File: src/rtl/lib_cpu.sv
// rtl/lib_cpu.sv - shared loader/receiver state types and stream constants
package lib_cpu;

    typedef enum logic [2:0] {
        S_LEN,
        S_DATA,
        S_SUM,
        S_DONE,
        S_ERR
    } loader_state_e;

    typedef enum logic [2:0] {
        RX_IDLE,
        RX_START,
        RX_DATA,
        RX_STOP,
        RX_BREAK
    } rx_state_e;

    localparam int LEN_BYTES = 4;

endpackage

File: src/rtl/uart_rx.sv
// rtl/uart_rx.sv - 8N1 receiver: 2-FF synchronizer, mid-bit sampling, framing check
module uart_rx
    import lib_cpu::*;
#(
    parameter int WAIT = 3125000
) (
    input  logic       clk,
    input  logic       reset,
    input  logic       rx,
    output logic [7:0] data,
    output logic       valid,
    output logic       frame_err
);

    localparam int CW = $clog2(WAIT + 1);
    localparam logic [CW-1:0] FULL = CW'(WAIT - 1);
    localparam logic [CW-1:0] HALF = CW'(WAIT / 2 - 1);

    rx_state_e     state_q, state_d;
    logic [CW-1:0] cnt_q, cnt_d;
    logic [2:0]    bit_q, bit_d;
    logic [7:0]    shift_q, shift_d;
    logic          rx_meta_q, rx_sync_q;

    always_ff @(posedge clk or posedge reset) begin
        if (reset) begin
            rx_meta_q <= 1'b1;
            rx_sync_q <= 1'b1;
            state_q   <= RX_IDLE;
            cnt_q     <= '0;
            bit_q     <= '0;
            shift_q   <= '0;
        end else begin
            rx_meta_q <= rx;
            rx_sync_q <= rx_meta_q;
            state_q   <= state_d;
            cnt_q     <= cnt_d;
            bit_q     <= bit_d;
            shift_q   <= shift_d;
        end
    end

    // IDLE is only re-entered with the line high, so a low level here is a falling edge
    always_comb begin
        state_d   = state_q;
        cnt_d     = cnt_q + CW'(1);
        bit_d     = bit_q;
        shift_d   = shift_q;
        valid     = 1'b0;
        frame_err = 1'b0;
        case (state_q)
            RX_IDLE: begin
                cnt_d = '0;
                bit_d = '0;
                if (!rx_sync_q) state_d = RX_START;
            end
            RX_START: begin
                if (cnt_q == HALF) begin
                    cnt_d   = '0;
                    state_d = rx_sync_q ? RX_IDLE : RX_DATA;
                end
            end
            RX_DATA: begin
                if (cnt_q == FULL) begin
                    cnt_d   = '0;
                    shift_d = {rx_sync_q, shift_q[7:1]};
                    bit_d   = bit_q + 3'd1;
                    if (bit_q == 3'd7) state_d = RX_STOP;
                end
            end
            RX_STOP: begin
                if (cnt_q == FULL) begin
                    cnt_d = '0;
                    if (rx_sync_q) begin
                        valid   = 1'b1;
                        state_d = RX_IDLE;
                    end else begin
                        frame_err = 1'b1;
                        state_d   = RX_BREAK;
                    end
                end
            end
            RX_BREAK: begin
                cnt_d = '0;
                if (rx_sync_q) state_d = RX_IDLE;
            end
            default: state_d = RX_IDLE;
        endcase
    end

    assign data = shift_q;

endmodule

File: src/rtl/uart_rom_loader.sv
// rtl/uart_rom_loader.sv - loads a length-prefixed word image from UART into ROM, then releases the CPU
// Optional trailing XOR checksum byte: LOADER_CHECKSUM_EN
module uart_rom_loader
    import lib_cpu::*;
#(
    parameter int WAIT   = 3125000,
    parameter int ADDR_W = 8
) (
    input  logic              clk,
    input  logic              reset,
    input  logic              uart_rx,
    output logic              rom_we,
    output logic [ADDR_W-1:0] rom_addr,
    output logic [31:0]       rom_wdata,
    output logic              cpu_reset,
    output logic              done,
    output logic              err
);

    localparam logic [31:0] MAX_LEN = 32'd1 << ADDR_W;
`ifdef LOADER_CHECKSUM_EN
    localparam loader_state_e LOAD_END = S_SUM;
`else
    localparam loader_state_e LOAD_END = S_DONE;
`endif

    logic [7:0] rx_data;
    logic       rx_valid, rx_frame_err;

    uart_rx #(.WAIT(WAIT)) u_rx (
        .clk       (clk),
        .reset     (reset),
        .rx        (uart_rx),
        .data      (rx_data),
        .valid     (rx_valid),
        .frame_err (rx_frame_err)
    );

    loader_state_e     state_q, state_d;
    logic [1:0]        byte_q, byte_d;
    logic [31:0]       word_q, word_d;
    logic [ADDR_W:0]   len_q, len_d, cnt_q, cnt_d;
    logic              we_q, we_d, err_q, err_d;
    logic [ADDR_W-1:0] addr_q, addr_d;
    logic [31:0]       wdata_q, wdata_d;
`ifdef LOADER_CHECKSUM_EN
    logic [7:0]        sum_q, sum_d;
`endif

    logic [31:0] word_next;
    logic        last_byte;

    assign word_next = {rx_data, word_q[31:8]};
    assign last_byte = (byte_q == 2'(LEN_BYTES - 1));

    always_ff @(posedge clk or posedge reset) begin
        if (reset) begin
            state_q <= S_LEN;
            byte_q  <= '0;
            word_q  <= '0;
            len_q   <= '0;
            cnt_q   <= '0;
            we_q    <= 1'b0;
            addr_q  <= '0;
            wdata_q <= '0;
            err_q   <= 1'b0;
`ifdef LOADER_CHECKSUM_EN
            sum_q   <= '0;
`endif
        end else begin
            state_q <= state_d;
            byte_q  <= byte_d;
            word_q  <= word_d;
            len_q   <= len_d;
            cnt_q   <= cnt_d;
            we_q    <= we_d;
            addr_q  <= addr_d;
            wdata_q <= wdata_d;
            err_q   <= err_d;
`ifdef LOADER_CHECKSUM_EN
            sum_q   <= sum_d;
`endif
        end
    end

    always_comb begin
        state_d = state_q;
        byte_d  = byte_q;
        word_d  = word_q;
        len_d   = len_q;
        cnt_d   = cnt_q;
        we_d    = 1'b0;
        addr_d  = addr_q;
        wdata_d = wdata_q;
        err_d   = err_q | rx_frame_err;
`ifdef LOADER_CHECKSUM_EN
        sum_d   = sum_q;
`endif
        if (rx_valid && (state_q == S_LEN || state_q == S_DATA)) begin
            byte_d = byte_q + 2'd1;
            word_d = word_next;
`ifdef LOADER_CHECKSUM_EN
            sum_d  = sum_q ^ rx_data;
`endif
        end
        case (state_q)
            S_LEN: begin
                if (rx_frame_err) begin
                    state_d = S_ERR;
                end else if (rx_valid && last_byte) begin
                    len_d = word_next[ADDR_W:0];
                    if (word_next > MAX_LEN) begin
                        state_d = S_ERR;
                        err_d   = 1'b1;
                    end else if (word_next == '0) begin
                        state_d = LOAD_END;
                    end else begin
                        state_d = S_DATA;
                    end
                end
            end
            // leave one cycle after the final write so done trails the last rom_we
            S_DATA: begin
                if (rx_frame_err) begin
                    state_d = S_ERR;
                end else if (we_q && cnt_q == len_q) begin
                    state_d = LOAD_END;
                end else if (rx_valid && last_byte) begin
                    we_d    = 1'b1;
                    addr_d  = cnt_q[ADDR_W-1:0];
                    wdata_d = word_next;
                    cnt_d   = cnt_q + (ADDR_W + 1)'(1);
                end
            end
`ifdef LOADER_CHECKSUM_EN
            S_SUM: begin
                if (rx_frame_err) begin
                    state_d = S_ERR;
                end else if (rx_valid) begin
                    if (rx_data == sum_q) begin
                        state_d = S_DONE;
                    end else begin
                        state_d = S_ERR;
                        err_d   = 1'b1;
                    end
                end
            end
`endif
            default: state_d = state_q;
        endcase
    end

    assign rom_we    = we_q;
    assign rom_addr  = addr_q;
    assign rom_wdata = wdata_q;
    assign done      = (state_q == S_DONE);
    assign cpu_reset = (state_q != S_DONE);
    assign err       = err_q;

endmodule

File: config.mk
export PLATFORM = ihp-sg13g2
export DESIGN_NAME = uart_rom_loader
export DESIGN_NICKNAME = d
export VERILOG_FILES = /design/src/rtl/lib_cpu.sv /design/src/rtl/uart_rx.sv /design/src/rtl/uart_rom_loader.sv
export SDC_FILE = /design/constraint.sdc
export NUM_CORES = 1
export LEC_CHECK = 0
export ABC_AREA = 1
export BUFFER_PORTS_ARGS = -buffer_cell sg13g2_buf_2
export CORE_UTILIZATION = 45
export CTS_BUF_LIST = sg13g2_buf_16
export DETAILED_ROUTE_END_ITERATION = 10
export SLEW_MARGIN = 40
export SYNTH_ARGS = -nofsm -noshare
export SYNTH_HDL_FRONTEND = slang
export SYNTH_HIERARCHICAL = 1
export SYNTH_SLANG_ARGS = --single-unit
export TNS_END_PERCENT = 30
File: constraint.sdc
create_clock -name clk -period 5.03 [get_ports clk]
set_input_delay 0.7545 -clock clk [delete_from_list [all_inputs] [get_ports clk]]
set_output_delay 0.7545 -clock clk [all_outputs]
set_load 0.01 [all_outputs]
==> impl_metrics.csv, run 1 <==
group,metric,value,unit
place,dp_hpwl,13.3,mm
sta,drv_slew,0,
detailed_routing,routed_via_density,5.71,
sta,setup-violations-final,0,
grt,grt_max_degree,17,
synth,synthCells,680,
detailed_routing,wl,18.0,mm
pwr,power_density,250,nW/um^2
clocking,post_cts_hold_buffer_count,0,
floorplan,rows,40,
grt,number_of_antenna_violations_at_the_first_check_in_global_routing,0,
final_layout,layout.cells.most_common_list,"sg13g2_nand2_1 (227), sg13g2_dfrbpq_1 (127), sg13g2_nor2_1 (75)",
setup_path,end_kind,"flop",
setup_path,worst-setup-path-type,"flop to flop",
setup_path,worstPathBufferInverterCount,5,
synth,yosys.area_share.simple,0.280,
detailed_routing,drc,0,
setup_path,cp-start-kind,"flop",
setup_path,r2r-end,"rom_wdata[25]$_DFFE_PP0P_",
final_layout,postLayoutCoreUtil,0.580,
synth,yosys_register_bits,127,
floorplan,io_pins,47,
clocking,cts_tree,"done",
worst_hold_path,min_path_cells,0,
place,routability_congestion,0.482,
worst_hold_path,start_point_of_the_worst_hold_path,"u_rx/rx_meta_q$_DFF_PP1_",
sta,slew_worst_pin,496,ps
grt,first_global_vias,4754,
sta,achievable-frequency,393,MHz
place,post_place_cells,749,
detailed_routing,detailedRoute.firstPassIterationCount,4,
sta,max-slew-margin-rel,0.802,
setup_path,critical_path_peak_fanout,8,
clocking,cts-root-buf,"sg13g2_buf_16",
run_status,status,"complete, but fails checks",
setup_path,depth_of_the_most_critical_reg_to_reg_path,15,
final_layout,antenna_cells,0,
setup_path,crit_required,5190,ps
clocking,cts_post_setup_buffers_inserted,0,
setup_path,arrival,2710,ps
synth,compound_gate_portion_of_the_synthesized_area,0.0443,
grt,grt_pass1_wl,29.7,mm
sta,finClkSkew,5.34,ps
setup_path,cp_cell_sequence,"nand2_1 -> nor3_1 -> nand4_1 -> nor3_1 -> nand2_1 -> nor4_1 -> nand3_1 -> inv_1 -> nand3_1 -> buf_1 -> buf_1 -> buf_1 -> buf_1 -> nand2_1 -> nand2_1",
setup_path,crit_start,"u_rx/cnt_q[8]$_DFF_PP0_",
synth,dominant_combinational_cell_family_by_area_after_synthesis,"simple AND/OR/NAND/NOR gates",
clocking,tritoncts.num_buffers,49,
setup_path,crit_path_max_incr_delay,240,ps
grt,grt_util_all_layers,0.0710,
setup_path,critical-path-top-delay-family,"simple AND/OR/NAND/NOR gates",
synth,synth.cell_area,10700,sq um
synth,synth_ff_type,"sg13g2_dfrbpq_1",
floorplan,die_w,189,um
floorplan,floorplan.die.height,189,um
final_layout,layout-drive-gt1-share,0.134,
synth,synthMuxAreaShare,0.0187,
pwr,leakagePower,710,nW
detailed_routing,detailroute.via_count,4559,
synth,synth_sequential_area_ratio,0.582,
final_layout,final_common_cell,"sg13g2_nand2_1",
sta,rsz_0062_raised_after_global_routing,"false",
final_layout,finalNonFillerCells,799,
floorplan,fp.coreArea,23200,sq um
final_layout,area_growth_syn_to_layout,26.0,%
sta,hold_violations,0,
synth,syn_nets,683,
setup_path,r2r-start,"u_rx/cnt_q[8]$_DFF_PP0_",
clocking,h-tree-depth,5,
clocking,cts_resized,0,
clocking,ctsLongestPathBuffers,3,
sta,fin_tns_setup,0,ps
worst_hold_path,hold_path.class,"flop to flop",
clocking,clk_latency_worst_skew_pair,280,ps
floorplan,tapCellCount,0,
clocking,clk_pin_slew,20,ps
synth,postSynthAreaPerCell,15.7,sq um
final_layout,design_area,13500,sq um
clocking,numClockSinks,127,
place,dpl_cell_area,11300,sq um
job,max-cap-violations,0,
synth,yosysWarnings,4,
place,port_buffer_count,46,
run_status,violations,"max-fanout violations",
sta,final_period_minus_worst_setup_slack,2550,ps
sta,fin_crit_sh,0.506,
final_layout,nets,803,
detailed_routing,drc_marker_count_from_the_first_detailed_route_iteration,178,
setup_path,crit_slowest_cell,"sg13g2_nor4_1",
floorplan,floorplan.die_area,35800,sq um
pwr,peak_supply_drop,2.87,mV
synth,synth.distinct_cells,28,
floorplan,start_util,0.461,
setup_path,reg2reg_setup_slack,2480,ps
sta,fanout_violations,1,
synth,yosys.area_share.xor_xnor,0.0217,
worst_hold_path,hold_end,"u_rx/rx_sync_q$_DFF_PP1_",
detailed_routing,detail_route.wl_per_cell,22.5,um
grt,grt_remaining_overflow,0,
detailed_routing,antenna_violating_nets_post_route,0,
-- final cells by class --
class                      instances  area [sq um]
clock buffer                      49          2220
clock inverter                     1          5.44
fill                            1225          9740
inverter                          73           399
multi-input combinational        460          3900
sequential                       127          6220
timing repair buffer              89           729
-- power breakdown --
part / internal, mW / switching, mW
Combinational: 0.0253 / 0.0729
Clock: 1.41 / 0.450
Sequential: 1.40 / 0.0114
-- sequential cells by signal (all words and copies together), names as in the netlist --
name,cells
word_q,24
rom_we,1
byte_q,2
rom_wdata,32
err,1
u_rx/state_q,3
u_rx/bit_q,3
rom_addr,8
cnt_q,9
u_rx/cnt_q,22
state_q,3
u_rx/rx_meta_q,1
len_q,9
u_rx/data,8
u_rx/rx_sync_q,1
-- routing by layer --
layer,track usage,routed length [um]
Metal5,0,0
Metal4,0,330
Metal3,0.113,8020
Metal2,0.178,9650
-- through the flow --
stage / hold slack, ps / total power [mW] / worst slack, ps
2_1_floorplan: 184 / 1.49 / 2530
3_3_place_gp: 195 / 1.51 / 2620
3_5_place_dp: 192 / 1.52 / 2470
4_1_cts: 196 / 3.38 / 2440
5_1_grt: 203 / 3.45 / 2100
6_report: 193 / 3.37 / 2480
-- cells by family after synthesis --
logic type | after synthesis
simple gates | 382
flops | 127
buf+inv | 93
compound gates | 51
xor+xnor | 16
mux | 11
-- worst max path at each step --
stage                                           end  slack [ps]  cells past startpoint
final                     rom_wdata[25]$_DFFE_PP0P_        2480                     15
after global routing      rom_wdata[25]$_DFFE_PP0P_        2100                     15
after CTS                 rom_wdata[25]$_DFFE_PP0P_        2440                     14
after detailed placement  rom_wdata[25]$_DFFE_PP0P_        2470                     14
after global placement    rom_wdata[26]$_DFFE_PP0P_        2620                     14
after floorplan               byte_q[0]$_DFFE_PP0P_        2530                      1
-- cell usage after synthesis, types with 3 or more instances --
cell             count  area [sq um]
sg13g2_nand2_1     227          1650
sg13g2_dfrbpq_1    127          6220
sg13g2_nor2_1       75           544
sg13g2_inv_1        72           392
sg13g2_o21ai_1      25           227
sg13g2_nor3_1       23           209
sg13g2_a21oi_1      22           200
sg13g2_nand3_1      20           181
sg13g2_buf_1        15           109
sg13g2_xnor2_1      13           189
sg13g2_mux2_1       11           200
sg13g2_nor4_1        7          76.2
sg13g2_nand4_1       6          65.3
sg13g2_nor3_2        6          98.0
sg13g2_nor2b_1       5          45.4
sg13g2_and2_1        4          36.3
sg13g2_buf_2         3          27.2
sg13g2_xor2_1        3          43.5
-- worst register-to-register path, stage delays in order (launching register included) --
cell,delay (ps)
sg13g2_dfrbpq_1,190
sg13g2_nand2_1,90
sg13g2_nor3_1,150
sg13g2_nand4_1,120
sg13g2_nor3_1,140
sg13g2_nand2_1,150
sg13g2_nor4_1,240
sg13g2_nand3_1,230
sg13g2_inv_1,140
sg13g2_nand3_1,180
sg13g2_buf_1,170
sg13g2_buf_1,180
sg13g2_buf_1,170
sg13g2_buf_1,160
sg13g2_nand2_1,60
sg13g2_nand2_1,60
Note: power is estimated with default switching activity, not from simulation.
==> inputs of run 2 (changes only) <==
Clock period 5.03 ns to 2.4 ns, I/O delays scaled along.
==> impl_metrics.csv, run 2 (synthesis results as in run 1) <==
group,metric,value,unit
run_status,status,"complete, but fails checks",
pwr,peak_supply_drop,19.2,mV
sta,achievable-frequency,477,MHz
setup_path,reg2reg_setup_slack,300,ps
pwr,leakagePower,711,nW
floorplan,io_pins,47,
setup_path,r2r-start,"u_rx/cnt_q[8]$_DFF_PP0_",
setup_path,r2r-end,"rom_wdata[22]$_DFFE_PP0P_",
grt,number_of_antenna_violations_at_the_first_check_in_global_routing,0,
clocking,ctsLongestPathBuffers,3,
detailed_routing,drc,0,
setup_path,worst-setup-path-type,"flop to flop",
floorplan,tapCellCount,0,
detailed_routing,detailroute.via_count,4684,
place,routability_congestion,0.475,
setup_path,cp_cell_sequence,"nand2_1 -> nor3_1 -> nand4_1 -> nor3_1 -> nand2_1 -> nor4_2 -> nand3_1 -> inv_1 -> nand3_1 -> buf_1 -> buf_1 -> nand2_1 -> nand2_1",
grt,grt_remaining_overflow,0,
floorplan,fp.coreArea,23200,sq um
setup_path,crit_required,2560,ps
setup_path,crit_start,"u_rx/cnt_q[8]$_DFF_PP0_",
sta,slew_worst_pin,317,ps
clocking,cts_post_setup_buffers_inserted,0,
final_layout,layout.cells.most_common_list,"sg13g2_nand2_1 (227), sg13g2_dfrbpq_1 (127), sg13g2_nor2_1 (75)",
floorplan,floorplan.die.height,189,um
sta,final_period_minus_worst_setup_slack,2100,ps
setup_path,depth_of_the_most_critical_reg_to_reg_path,13,
run_status,violations,"max-fanout violations",
clocking,post_cts_hold_buffer_count,0,
sta,finClkSkew,5.42,ps
clocking,cts-root-buf,"sg13g2_buf_16",
sta,hold_violations,0,
final_layout,final_common_cell,"sg13g2_nand2_1",
final_layout,layout-drive-gt1-share,0.137,
detailed_routing,detailedRoute.firstPassIterationCount,4,
grt,grt_pass1_wl,30.8,mm
setup_path,critical_path_peak_fanout,8,
pwr,power_density,520,nW/um^2
grt,grt_max_degree,17,
clocking,cts_resized,0,
setup_path,arrival,2260,ps
sta,final.setup.worst_slack,302,ps
grt,first_global_vias,4845,
floorplan,floorplan.die_area,35800,sq um
setup_path,crit_path_frequent_cell,"sg13g2_nand2_1",
sta,fin_tns_setup,0,ps
floorplan,rows,40,
clocking,clk_pin_slew,20,ps
final_layout,largest_register_ffs,32,
place,dp_hpwl,13.8,mm
setup_path,worst-path-stages,13,
final_layout,fillers,1196,
final_layout,antenna_cells,0,
job,max-cap-violations,0,
floorplan,die_w,189,um
setup_path,crit_slowest_cell,"sg13g2_buf_1",
sta,drv_slew,0,
setup_path,crit_path_max_incr_delay,200,ps
place,place_worst_setup_slack,249,ps
grt,grt_util_all_layers,0.0734,
place,port_buffer_count,46,
detailed_routing,antenna_violating_nets_post_route,0,
sta,setup-violations-final,0,
final_layout,layout.area.seq,6220,sq um
detailed_routing,drc_marker_count_from_the_first_detailed_route_iteration,240,
clocking,cts_tree,"done",
sta,max-slew-margin-rel,0.873,
setup_path,end_kind,"flop",
sta,fin_crit_sh,0.874,
clocking,h-tree-depth,5,
clocking,numClockSinks,127,
worst_hold_path,hold_path.class,"input port to flop",
detailed_routing,detail_route.wl_per_cell,23.0,um
setup_path,critical-path-top-delay-family,"simple AND/OR/NAND/NOR gates",
setup_path,cp-start-kind,"flop",
detailed_routing,routed_via_density,5.80,
sta,rsz_0062_raised_after_global_routing,"false",
final_layout,nets,812,
sta,fanout_violations,1,
floorplan,start_util,0.461,
setup_path,worstPathBufferInverterCount,3,
final_layout,area_growth_syn_to_layout,26.8,%
detailed_routing,wl,18.6,mm
clocking,tritoncts.num_buffers,49,
final_layout,multi_input_area,3910,sq um
setup_path,worst_setup_path_endpoint,"rom_wdata[22]$_DFFE_PP0P_",
clocking,clk_latency_worst_skew_pair,290,ps
## run 2: changes by cell type in the layout (fill, tap and decap cells not counted)
cell / delta
sg13g2_buf_1: +6
sg13g2_buf_2: +3
sg13g2_nor4_1: -1
sg13g2_nor4_2: +1
## run 2: per-stage QoR
step                cell area, sq um  utilization  hold WS (ps)  power, mW  cells
finish                         13600        0.584           184       7.06    808
global route                   13600        0.584           146       7.24    808
CTS                            13600        0.584           168       7.08    808
detailed placement             11300        0.488           189       3.18    758
global placement               11300        0.488           190       3.18    758
floorplan                      10700            -           184       3.13    680
## run 2: worst min path at each step
stage / startpoint / cells after the start / end
after floorplan: u_rx/rx_meta_q$_DFF_PP1_ / 0 / u_rx/rx_sync_q$_DFF_PP1_
after global placement: u_rx/rx_meta_q$_DFF_PP1_ / 0 / u_rx/rx_sync_q$_DFF_PP1_
after detailed placement: u_rx/rx_meta_q$_DFF_PP1_ / 0 / u_rx/rx_sync_q$_DFF_PP1_
after CTS: uart_rx / 2 / u_rx/rx_meta_q$_DFF_PP1_
after global routing: uart_rx / 2 / u_rx/rx_meta_q$_DFF_PP1_
final: uart_rx / 2 / u_rx/rx_meta_q$_DFF_PP1_
## run 2: report_power, final
group          internal, mW  total [mW]  switching, mW
logic                0.0537       0.212          0.158
clock network          2.95        3.89          0.936
registers              2.93        2.96         0.0241
## run 2: routing by layer
layer | vias to the layer above | routed length [um] | global-route usage | part of all wire
Metal5 | - | 36 | 0 | 0.0019
Metal4 | 2 | 467 | 0 | 0.025
Metal3 | 79 | 8020 | 0.115 | 0.43
Metal2 | 2111 | 10100 | 0.186 | 0.54
Metal1 | 2492 | - | - | -
## run 2: area by class of cell
cell class                 count  area share
sequential                   127       0.459
multi-input combinational    460       0.289
clock buffer                  49       0.164
timing repair buffer          98      0.0590
inverter                      73      0.0294
clock inverter                 1    0.000401
